$ cat src/rtl/swc_rtu_rsp_demux_if.sv
// -----------------------------------------------------------------------------
// swc_rtu_rsp_demux_if
// Bundle of the RTU decision stream (engine side) and the per-port RTU
// response outputs (swc core side) handled by swc_rtu_rsp_demux.
//
// Handshake semantics (both directions):
//   A transfer happens on a rising clk edge when the producer's valid and the
//   consumer's ready/ack are both high. A producer holds its valid and its data
//   stable until the transfer happens. A consumer may raise ready/ack at any
//   time, including while valid is low; in that case nothing is transferred.
//
// Signals:
//   req_valid_i / req_ready_o      engine decision handshake
//   req_port_i                     ingress port index of the decision
//   req_mask_i, req_drop_i, req_prio_i  decision payload
//   req_err_o                      one-cycle pulse: decision discarded, bad index
//   rtu_rsp_valid_o / rtu_rsp_ack_i  per-port head valid / pop
//   rtu_dst_port_mask_o, rtu_drop_o, rtu_prio_o  per-port head payload (flat)
//   fifo_full_o                    per-port queue full
//
// Modports: slave = the demux itself, master = engine plus swc core.
// -----------------------------------------------------------------------------
interface swc_rtu_rsp_demux_if #(
   parameter int g_num_ports      = 7,
   parameter int g_prio_width     = 3,
   parameter int g_port_idx_width = 3
);
   logic                                 req_valid_i;
   logic                                 req_ready_o;
   logic [g_port_idx_width-1:0]          req_port_i;
   logic [g_num_ports-1:0]               req_mask_i;
   logic                                 req_drop_i;
   logic [g_prio_width-1:0]              req_prio_i;
   logic                                 req_err_o;
   logic [g_num_ports-1:0]               rtu_rsp_valid_o;
   logic [g_num_ports-1:0]               rtu_rsp_ack_i;
   logic [g_num_ports*g_num_ports-1:0]   rtu_dst_port_mask_o;
   logic [g_num_ports-1:0]               rtu_drop_o;
   logic [g_num_ports*g_prio_width-1:0]  rtu_prio_o;
   logic [g_num_ports-1:0]               fifo_full_o;

   modport slave (
      input  req_valid_i, req_port_i, req_mask_i, req_drop_i, req_prio_i,
      input  rtu_rsp_ack_i,
      output req_ready_o, req_err_o,
      output rtu_rsp_valid_o, rtu_dst_port_mask_o, rtu_drop_o, rtu_prio_o,
      output fifo_full_o
   );

   modport master (
      output req_valid_i, req_port_i, req_mask_i, req_drop_i, req_prio_i,
      output rtu_rsp_ack_i,
      input  req_ready_o, req_err_o,
      input  rtu_rsp_valid_o, rtu_dst_port_mask_o, rtu_drop_o, rtu_prio_o,
      input  fifo_full_o
   );
endinterface

$ cat src/rtl/swc_rtu_rsp_demux.sv
// -----------------------------------------------------------------------------
// swc_rtu_rsp_demux
// Splits the serialized RTU decision stream into g_num_ports independent
// show-ahead FIFOs so that a stalled swc port never blocks the others.
//
// Ports:
//   clk_i    system clock
//   rst_n_i  synchronous active-low reset
//   bus      swc_rtu_rsp_demux_if.slave (decision input, per-port responses)
//
// A decision accepted at edge k is visible at the queue head from cycle k+1;
// there is no same-cycle pass-through. Head outputs read as zero while their
// queue is empty.
// -----------------------------------------------------------------------------
module swc_rtu_rsp_demux #(
   parameter int g_num_ports      = 7,
   parameter int g_prio_width     = 3,
   parameter int g_port_idx_width = 3,
   parameter int g_fifo_depth     = 4
) (
   input  logic                 clk_i,
   input  logic                 rst_n_i,
   swc_rtu_rsp_demux_if.slave   bus
);

   localparam int PW = $clog2(g_fifo_depth);
   localparam int CW = PW + 1;
   localparam int N  = g_num_ports;
   localparam int W  = g_prio_width;

   // Per-port storage; contents are not reset because the outputs are gated
   // by the (reset) count.
   logic [N-1:0]  r_mask [N][g_fifo_depth];
   logic          r_drop [N][g_fifo_depth];
   logic [W-1:0]  r_prio [N][g_fifo_depth];

   logic [PW-1:0] r_wr_ptr [N];
   logic [PW-1:0] r_rd_ptr [N];
   logic [CW-1:0] r_count  [N];
   logic          r_err;

   logic [N-1:0]   w_push;
   logic [N-1:0]   w_pop;
   logic [N-1:0]   w_full;
   logic [N-1:0]   w_valid;
   logic           w_legal;
   logic           w_ready;
   logic           w_accept;
   logic [N*N-1:0] w_mask_out;
   logic [N-1:0]   w_drop_out;
   logic [N*W-1:0] w_prio_out;

   always_comb begin
      w_push     = '0;
      w_pop      = '0;
      w_full     = '0;
      w_valid    = '0;
      w_legal    = 1'b0;
      w_ready    = 1'b0;
      w_accept   = 1'b0;
      w_mask_out = '0;
      w_drop_out = '0;
      w_prio_out = '0;

      for (int p = 0; p < N; p++) begin
         w_full[p]  = (r_count[p] == CW'(g_fifo_depth));
         w_valid[p] = (r_count[p] != '0);
         // Acks against an empty queue are dropped here, so no underflow.
         w_pop[p]   = bus.rtu_rsp_ack_i[p] & w_valid[p];
         if (w_valid[p]) begin
            w_mask_out[p*N +: N] = r_mask[p][r_rd_ptr[p]];
            w_drop_out[p]        = r_drop[p][r_rd_ptr[p]];
            w_prio_out[p*W +: W] = r_prio[p][r_rd_ptr[p]];
         end
         // Ready looks only at the current full flag: a same-cycle pop does
         // not open a slot for the incoming decision.
         if (int'(bus.req_port_i) == p) begin
            w_legal = 1'b1;
            w_ready = ~w_full[p];
         end
      end

      // Out-of-range indices are always accepted so they can be discarded.
      if (!w_legal) w_ready = 1'b1;
      if (!rst_n_i) w_ready = 1'b0;

      w_accept = bus.req_valid_i & w_ready;

      for (int p = 0; p < N; p++) begin
         w_push[p] = w_accept & (int'(bus.req_port_i) == p);
      end
   end

   always_ff @(posedge clk_i) begin
      if (!rst_n_i) begin
         for (int p = 0; p < N; p++) begin
            r_wr_ptr[p] <= '0;
            r_rd_ptr[p] <= '0;
            r_count[p]  <= '0;
         end
         r_err <= 1'b0;
      end else begin
         r_err <= w_accept & ~w_legal;
         for (int p = 0; p < N; p++) begin
            if (w_push[p]) begin
               r_mask[p][r_wr_ptr[p]] <= bus.req_mask_i;
               r_drop[p][r_wr_ptr[p]] <= bus.req_drop_i;
               r_prio[p][r_wr_ptr[p]] <= bus.req_prio_i;
               r_wr_ptr[p]            <= r_wr_ptr[p] + PW'(1);
            end
            if (w_pop[p]) begin
               r_rd_ptr[p] <= r_rd_ptr[p] + PW'(1);
            end
            case ({w_push[p], w_pop[p]})
               2'b10:   r_count[p] <= r_count[p] + CW'(1);
               2'b01:   r_count[p] <= r_count[p] - CW'(1);
               default: r_count[p] <= r_count[p];
            endcase
         end
      end
   end

   assign bus.req_ready_o         = w_ready;
   assign bus.req_err_o           = r_err;
   assign bus.rtu_rsp_valid_o     = w_valid;
   assign bus.fifo_full_o         = w_full;
   assign bus.rtu_dst_port_mask_o = w_mask_out;
   assign bus.rtu_drop_o          = w_drop_out;
   assign bus.rtu_prio_o          = w_prio_out;

endmodule

$ cat src/flat_wrapper.sv
// flat-port wrapper written by rule: the top's interface ports become plain ports
module swc_rtu_rsp_demux_flat 
#(
   parameter int g_num_ports      = 7,
   parameter int g_prio_width     = 3,
   parameter int g_port_idx_width = 3,
   parameter int g_fifo_depth     = 4
)
  (clk_i, rst_n_i, bus_req_valid_i, bus_req_port_i, bus_req_mask_i, bus_req_drop_i, bus_req_prio_i, bus_rtu_rsp_ack_i, bus_req_ready_o, bus_req_err_o, bus_rtu_rsp_valid_o, bus_rtu_dst_port_mask_o, bus_rtu_drop_o, bus_rtu_prio_o, bus_fifo_full_o);
  swc_rtu_rsp_demux_if #(.g_num_ports(g_num_ports), .g_prio_width(g_prio_width), .g_port_idx_width(g_port_idx_width)) bus_i ();
  input  logic clk_i;
  input  logic rst_n_i;
  input wire logic [$bits(bus_i.req_valid_i)-1:0] bus_req_valid_i;
  input wire logic [$bits(bus_i.req_port_i)-1:0] bus_req_port_i;
  input wire logic [$bits(bus_i.req_mask_i)-1:0] bus_req_mask_i;
  input wire logic [$bits(bus_i.req_drop_i)-1:0] bus_req_drop_i;
  input wire logic [$bits(bus_i.req_prio_i)-1:0] bus_req_prio_i;
  input wire logic [$bits(bus_i.rtu_rsp_ack_i)-1:0] bus_rtu_rsp_ack_i;
  output wire logic [$bits(bus_i.req_ready_o)-1:0] bus_req_ready_o;
  output wire logic [$bits(bus_i.req_err_o)-1:0] bus_req_err_o;
  output wire logic [$bits(bus_i.rtu_rsp_valid_o)-1:0] bus_rtu_rsp_valid_o;
  output wire logic [$bits(bus_i.rtu_dst_port_mask_o)-1:0] bus_rtu_dst_port_mask_o;
  output wire logic [$bits(bus_i.rtu_drop_o)-1:0] bus_rtu_drop_o;
  output wire logic [$bits(bus_i.rtu_prio_o)-1:0] bus_rtu_prio_o;
  output wire logic [$bits(bus_i.fifo_full_o)-1:0] bus_fifo_full_o;
  assign bus_i.req_valid_i = bus_req_valid_i;
  assign bus_i.req_port_i = bus_req_port_i;
  assign bus_i.req_mask_i = bus_req_mask_i;
  assign bus_i.req_drop_i = bus_req_drop_i;
  assign bus_i.req_prio_i = bus_req_prio_i;
  assign bus_i.rtu_rsp_ack_i = bus_rtu_rsp_ack_i;
  assign bus_req_ready_o = bus_i.req_ready_o;
  assign bus_req_err_o = bus_i.req_err_o;
  assign bus_rtu_rsp_valid_o = bus_i.rtu_rsp_valid_o;
  assign bus_rtu_dst_port_mask_o = bus_i.rtu_dst_port_mask_o;
  assign bus_rtu_drop_o = bus_i.rtu_drop_o;
  assign bus_rtu_prio_o = bus_i.rtu_prio_o;
  assign bus_fifo_full_o = bus_i.fifo_full_o;
  swc_rtu_rsp_demux #(.g_num_ports(g_num_ports), .g_prio_width(g_prio_width), .g_port_idx_width(g_port_idx_width), .g_fifo_depth(g_fifo_depth)) u_core (.clk_i(clk_i), .rst_n_i(rst_n_i), .bus(bus_i));
endmodule
$ cat config.mk
export PLATFORM = asap7
export DESIGN_NAME = swc_rtu_rsp_demux_flat
export DESIGN_NICKNAME = d
export VERILOG_FILES = /design/src/rtl/swc_rtu_rsp_demux_if.sv /design/src/rtl/swc_rtu_rsp_demux.sv /design/src/flat_wrapper.sv
export SDC_FILE = /design/constraint.sdc
export NUM_CORES = 1
export LEC_CHECK = 0
export BUFFER_PORTS_ARGS = -buffer_cell BUFx4_ASAP7_75t_R
export CAP_MARGIN = 25
export CORE_UTILIZATION = 61
export CORNER = TC
export CTS_CLUSTER_DIAMETER = 15
export DETAILED_ROUTE_END_ITERATION = 10
export PLACE_DENSITY = 0.82
export SKIP_LAST_GASP = 1
export SYNTH_ARGS = -nofsm -noshare
export SYNTH_HDL_FRONTEND = slang
export SYNTH_SLANG_ARGS = --single-unit
$ cat constraint.sdc
# times in ps, capacitances in fF
create_clock -name clk_i -period 425 [get_ports clk_i]
set_clock_uncertainty 5 [all_clocks]
set_input_delay 63.75 -clock clk_i [delete_from_list [all_inputs] [get_ports clk_i]]
set_output_delay 63.75 -clock clk_i [all_outputs]
set_load 2 [all_outputs]
==> results of run 1 <==
-- layout make-up --
class	instances	area (µm²)
flip-flops and latches	358	104.5
fillers	2087	138.1
repair buffers	184	18.87
multi-input cells	1284	126.2
inverters	210	9.258
clock buffers	78	10.96
well taps	150	4.374
-- registers in the layout (all words and copies together) (netlist names) --
name and count:
u_core.r_count 21, u_core.r_mask 196, u_core.r_drop 28, u_core.r_prio 84, u_core.r_wr_ptr 14, u_core.r_rd_ptr 14, u_core.bus.req_err_o 1
-- synthesized netlist by cell type, drive strengths merged --
master  count  area, µm²
AND2       24      2.158
AND3       39      3.426
AND4       38      3.937
AND5        4     0.6415
AO21      134      11.72
AO211       1     0.2333
AO22        3     0.3937
AO221       4     0.5978
AOI21       2     0.2333
AOI211      1     0.1750
BUF       169      13.95
DFFHQN    358      104.4
INV       210      9.200
NAND2     379      33.45
NAND3       1     0.1604
NOR2      113      9.944
NOR3        3     0.6124
OA21      261      26.64
OA211     165      19.25
OAI21      37      4.316
OAI22       2     0.2916
OR2        11     0.9623
OR3        19      1.677
OR4        23      2.347
OR5         3     0.3499
XNOR2      15      2.406
XOR2        2     0.3208
-- power by group --
group | switching (mW) | total, mW | internal, mW
clock network | 0.349 | 0.816 | 0.467
registers | 0.0672 | 1.19 | 1.13
logic | 0.166 | 0.412 | 0.246
total | 0.582 | 2.42 | 1.84
-- repair_timing --
item | CTS | global route
hold endpoints to repair | 4 | 0
hold buffers | 4 | 0
pin swaps | 2 | 3
setup endpoints to repair | 12 | 20
setup buffers | 16 | 9
resized for setup | 7 | 3
-- kinds of logic (layout without fill, tap and decap cells) --
| logic type | count (synthesis) | count (layout) | synth area share, % |
|---|---|---|---|
| AOI/OAI and AO/OA | 610 | 610 | 25.16 |
| xor gates and xnor gates | 17 | 17 | 1.074 |
| buffers and inverters | 379 | 472 | 9.123 |
| DFF | 358 | 358 | 41.14 |
| and+or+nand+nor | 657 | 657 | 23.51 |
-- metrics by stage --
stage / hold slack (ps) / total power, mW / std cells / instance area (µm²) / util [%]
global route: 1.219 / 2.485 / 2264 / 274.2 / 66.51
global placement: 47.73 / 1.626 / 2158 / 260.7 / 63.24
finish: 8.006 / 2.421 / 2264 / 274.2 / 66.51
floorplan: 45.97 / 1.560 / 2021 / 253.8 / -
detailed placement: 48.01 / 1.632 / 2158 / 260.7 / 63.24
CTS: 1.919 / 2.428 / 2256 / 273.5 / 66.34
-- routing by layer --
| metal | wire [µm] | GRT usage (%) |
|---|---|---|
| M7 | 0 | 0 |
| M3 | 2220 | 21.44 |
| M6 | 0 | 0 |
| M4 | 515 | 2.903 |
| M2 | 1894 | 28.07 |
| M5 | 114 | 2.169 |
-- worst max path at each step --
stage | slack (ps) | startpoint | cells past startpoint | endpoint
CTS | -8 | u_core.r_count[2][0]$_SDFFCE_PN0P_ | 7 | bus_req_ready_o
global placement | 33 | bus_req_port_i[0] | 10 | u_core.r_prio[6][5]$_DFFE_PP_
floorplan | 66 | bus_req_port_i[1] | 10 | u_core.r_drop[1][3]$_DFFE_PP_
detailed placement | 28 | bus_req_port_i[0] | 10 | u_core.r_prio[6][5]$_DFFE_PP_
finish | 13 | u_core.r_count[5][0]$_DFFE_PP_ | 6 | bus_req_ready_o
global route | -5 | u_core.r_count[2][0]$_SDFFCE_PN0P_ | 6 | bus_req_ready_o
-- critical path, stage by stage, from the launching register on --
cell and delay [ps]:
DFFHQNx1 59, INVx2 16, OR3x1 37, AO221x2 40, OR3x2 41, AND2x2 23
BUFx4 27
==> impl_metrics.tcl, run 1 <==
set metrics [dict create \
    die_w_um 22.40 \
    critPathKind "flop to primary output" \
    io_pins 117 \
    synthCells 2021 \
    status "finished, final reports clean" \
    drive_gt1_share_pct 36.33 \
    worst-endpoint-arrival_ps 344 \
    drv_cap 0 \
    dp_slack_ps 28.01 \
    ant_nets 0 \
    ys_seq_area_share_pct 41.14 \
    dieArea_um2 501.6 \
    irDropWorstVdd_uv 3363 \
    p_per_area_nw_per_um2 8831 \
    die-height_um 22.40 \
    leakagePower_nw 284.7 \
    avgViaCountPerCell 7.561 \
    slew_headroom_pct 52.21 \
    path_max_fanout 4 \
    worstReg2RegEnd "u_core.r_mask[1][5]$_DFFE_PP_" \
    final_max_slew_viol_count 0 \
    num_vias 17120 \
    r2r_cells 9 \
    hold_depth 2 \
    period_needed_ps 412.5 \
    min-delay-start "rst_n_i" \
    antennaDiodeCount 0 \
    r2r-start "u_core.r_count[0][0]$_SDFFCE_PN0P_" \
    min_path_type "primary input to flop" \
    grt_max_degree 47 \
    final.period_utilization_pct 97.06 \
    most-common-layout-cells "NAND2x1, DFFHQNx1, OA21x2" \
    grt_pass1_wl_mm 7.553 \
    netlist_area_um2 253.8 \
    worst_slack_ps 12.51 \
    htreeDepth 2 \
    yosys_register_bits 358 \
    hold_viol_final 0 \
    gp_congestion 0.5472 \
    cts_tree "built" \
    clockBufferDepth 3 \
    clk_pin_slew_ps 16 \
    clock-root-buffer "BUFx4" \
    crit_path_end_kind "primary output" \
    gr-total-overflow 0 \
    final_nets 2105 \
    clock_sinks 358 \
    worstSetupStartpointType "flop" \
    tightest_slew_ps 152.9 \
    post-route-drc-count 0 \
    clk_latency_ps 99 \
    cp_data_required_time_ps 356 \
    mostFrequentLayoutCell "NAND2x1" \
    port-buffer-count 116 \
    start_util_pct 61.56 \
    synthesis.nets 2045 \
    area_growth_pct 8.043 \
    drt-initial-drc-count 439 \
    drt_wl_total_mm 4.745 \
    hold_path_end "u_core.r_rd_ptr[2][1]$_SDFFCE_PN0P_" \
    numCtsBuffers 43 \
    rrSetupSlack_ps 52 \
    grt_pass1_vias 15210 \
    dr.pass1.iters 4 \
    yosys_warnings 2 \
    wl_per_cell_um 2.096 \
    synth.distinct_cells 41 \
    grt_use_total_pct 11.16 \
    rows 75 \
    fin_tns_setup_ps 0 \
    post-dp-hpwl_mm 3.042 \
    syn_area_per_cell_um2 0.1256 \
    fp.coreArea_um2 412.3 \
    timing.fmax_mhz 2424 \
    setup_violations 0 \
    rsz0062_at_grt "yes" \
]
(Power assumes the default switching activity.)
==> run 2: changes to the inputs <==
- CAP_MARGIN: 25 -> 0
- SETUP_SLACK_MARGIN: unset -> 20.0
==> impl_metrics.tcl, run 2 (synthesis gave the netlist of run 1 again) <==
set metrics [dict create \
    dp_slack_ps 28.01 \
    m4_length_um 532 \
    status "finished, final reports clean" \
    mostFrequentLayoutCell "NAND2x1" \
    p_per_area_nw_per_um2 8834 \
    power_mw 2.424 \
    clk_pin_slew_ps 16 \
    gp_congestion 0.5472 \
    stdcell_count 2262 \
    clock-root-buffer "BUFx4" \
    hold_ws_ps 9.291 \
    drv_cap 0 \
    antennaDiodeCount 0 \
    grt_max_degree 47 \
    io_pins 117 \
    wl_m2_mm 1.880 \
    min_path_type "primary input to flop" \
    fin_tns_setup_ps 0 \
    dieArea_um2 501.6 \
    wl_per_cell_um 2.107 \
    multiInputGateArea_um2 126.3 \
    area_growth_pct 8.112 \
    leakagePower_nw 285.1 \
    grt_use_total_pct 11.20 \
    dr.pass1.iters 4 \
    irDropWorstVdd_uv 3357 \
    num_vias 17210 \
    drive_gt1_share_pct 36.51 \
    min-delay-start "rst_n_i" \
    post-dp-hpwl_mm 3.042 \
    dr_wl_m3_mm 2.239 \
    largest_reg_flops 196 \
    startpoint "u_core.r_count[2][0]$_SDFFCE_PN0P_" \
    rrSetupSlack_ps 47 \
    grt_pass1_vias 15240 \
    drt_wl_total_mm 4.766 \
    grt_pass1_wl_mm 7.577 \
    final_nets 2103 \
    worstReg2RegEnd "u_core.r_drop[4][3]$_DFFE_PP_" \
    worst-endpoint-arrival_ps 348 \
    setup_violations 0 \
    gr-total-overflow 0 \
    htreeDepth 2 \
    final_max_slew_viol_count 0 \
    critPathKind "flop to primary output" \
    rsz0062_at_grt "yes" \
    post-route-drc-count 0 \
    start_util_pct 61.56 \
    r2r-start "u_core.r_count[2][0]$_SDFFCE_PN0P_" \
    cts_tree "built" \
    fillers 2084 \
    crit_end "bus_req_ready_o" \
    clk_latency_ps 99 \
    port-buffer-count 116 \
    slew_headroom_pct 60.86 \
    r2r_cells 9 \
    clock_sinks 358 \
    worst_slack_ps 8.372 \
    clockBufferDepth 3 \
    die-height_um 22.40 \
    final.period_utilization_pct 98.03 \
    tightest_slew_ps 125.3 \
    period_needed_ps 416.6 \
    avgViaCountPerCell 7.609 \
    die_w_um 22.40 \
    rows 75 \
    fp.coreArea_um2 412.3 \
    crit_path_end_kind "primary output" \
    drt-initial-drc-count 429 \
    ant_nets 0 \
    dpl.cell_count 2158 \
    cp_data_required_time_ps 356 \
    seqCellArea_um2 104.5 \
    timing.fmax_mhz 2400 \
    worstSetupStartpointType "flop" \
    hold_viol_final 0 \
    most-common-layout-cells "NAND2x1, DFFHQNx1, OA21x2" \
    numCtsBuffers 43 \
    path_max_fanout 2 \
]
[run 2: changes by cell type in the layout (fill, tap and decap cells not counted), sizes merged]
cell | previous run | this run
BUF | 262 | 260
[run 2: worst min path at each step]
stage | cells past startpoint | slack, ps | to
floorplan | 1 | 46 | u_core.r_drop[4][3]$_DFFE_PP_
global placement | 1 | 48 | u_core.r_prio[5][11]$_DFFE_PP_
detailed placement | 1 | 48 | u_core.r_prio[5][11]$_DFFE_PP_
CTS | 2 | 2 | u_core.r_rd_ptr[4][1]$_SDFFCE_PN0P_
global route | 2 | 2 | u_core.r_rd_ptr[4][1]$_SDFFCE_PN0P_
finish | 2 | 9 | u_core.r_rd_ptr[4][1]$_SDFFCE_PN0P_
[run 2: stage by stage]
step | util (%) | cell area [µm²]
after floorplan | - | 253.8
after global placement | 63.24 | 260.7
after detailed placement | 63.24 | 260.7
after CTS | 66.48 | 274.1
after global routing | 66.55 | 274.4
final | 66.55 | 274.4
[run 2: area by class of cell]
class                           instances  share of cell area, %
Sequential cell                       358                  38.10
Tap cell                              150                  1.594
Clock buffer                           78                  3.996
Multi-Input combinational cell       1284                  46.04
Inverter                              210                  3.385
Timing Repair Buffer                  182                  6.892
[run 2: timing repair]
item | 4_1_cts | 5_1_grt
hold buffers | 4 | 0
endpoints found under the hold margin | 4 | 0
cloned | 0 | 0
gates resized for setup | 15 | 14
pin swaps | 5 | 3
setup buffers | 21 | 1
endpoints found under the setup margin | 54 | 55
[run 2: worst max-delay path: stages (launching register included)]
cell and delay (ps):
DFFHQNx1 63, NAND2x2 13, OR5x1 52, AND5x2 27
OR3x2 38, BUFx6f 20, AND2x4 18, BUFx6f 17
[run 2: where the power goes]
group | switching (mW) | total (mW) | internal, mW
combinational | 0.167 | 0.415 | 0.247
clock | 0.349 | 0.816 | 0.467
sequential | 0.0666 | 1.19 | 1.13
[run 2: metal layers]
layer | track usage (%) | vias up
M6 | 0 | 0
M3 | 21.56 | 951
M1 | - | 6825
M2 | 28.13 | 9309
M7 | 0 | -
M4 | 2.926 | 125
M5 | 2.169 | 2
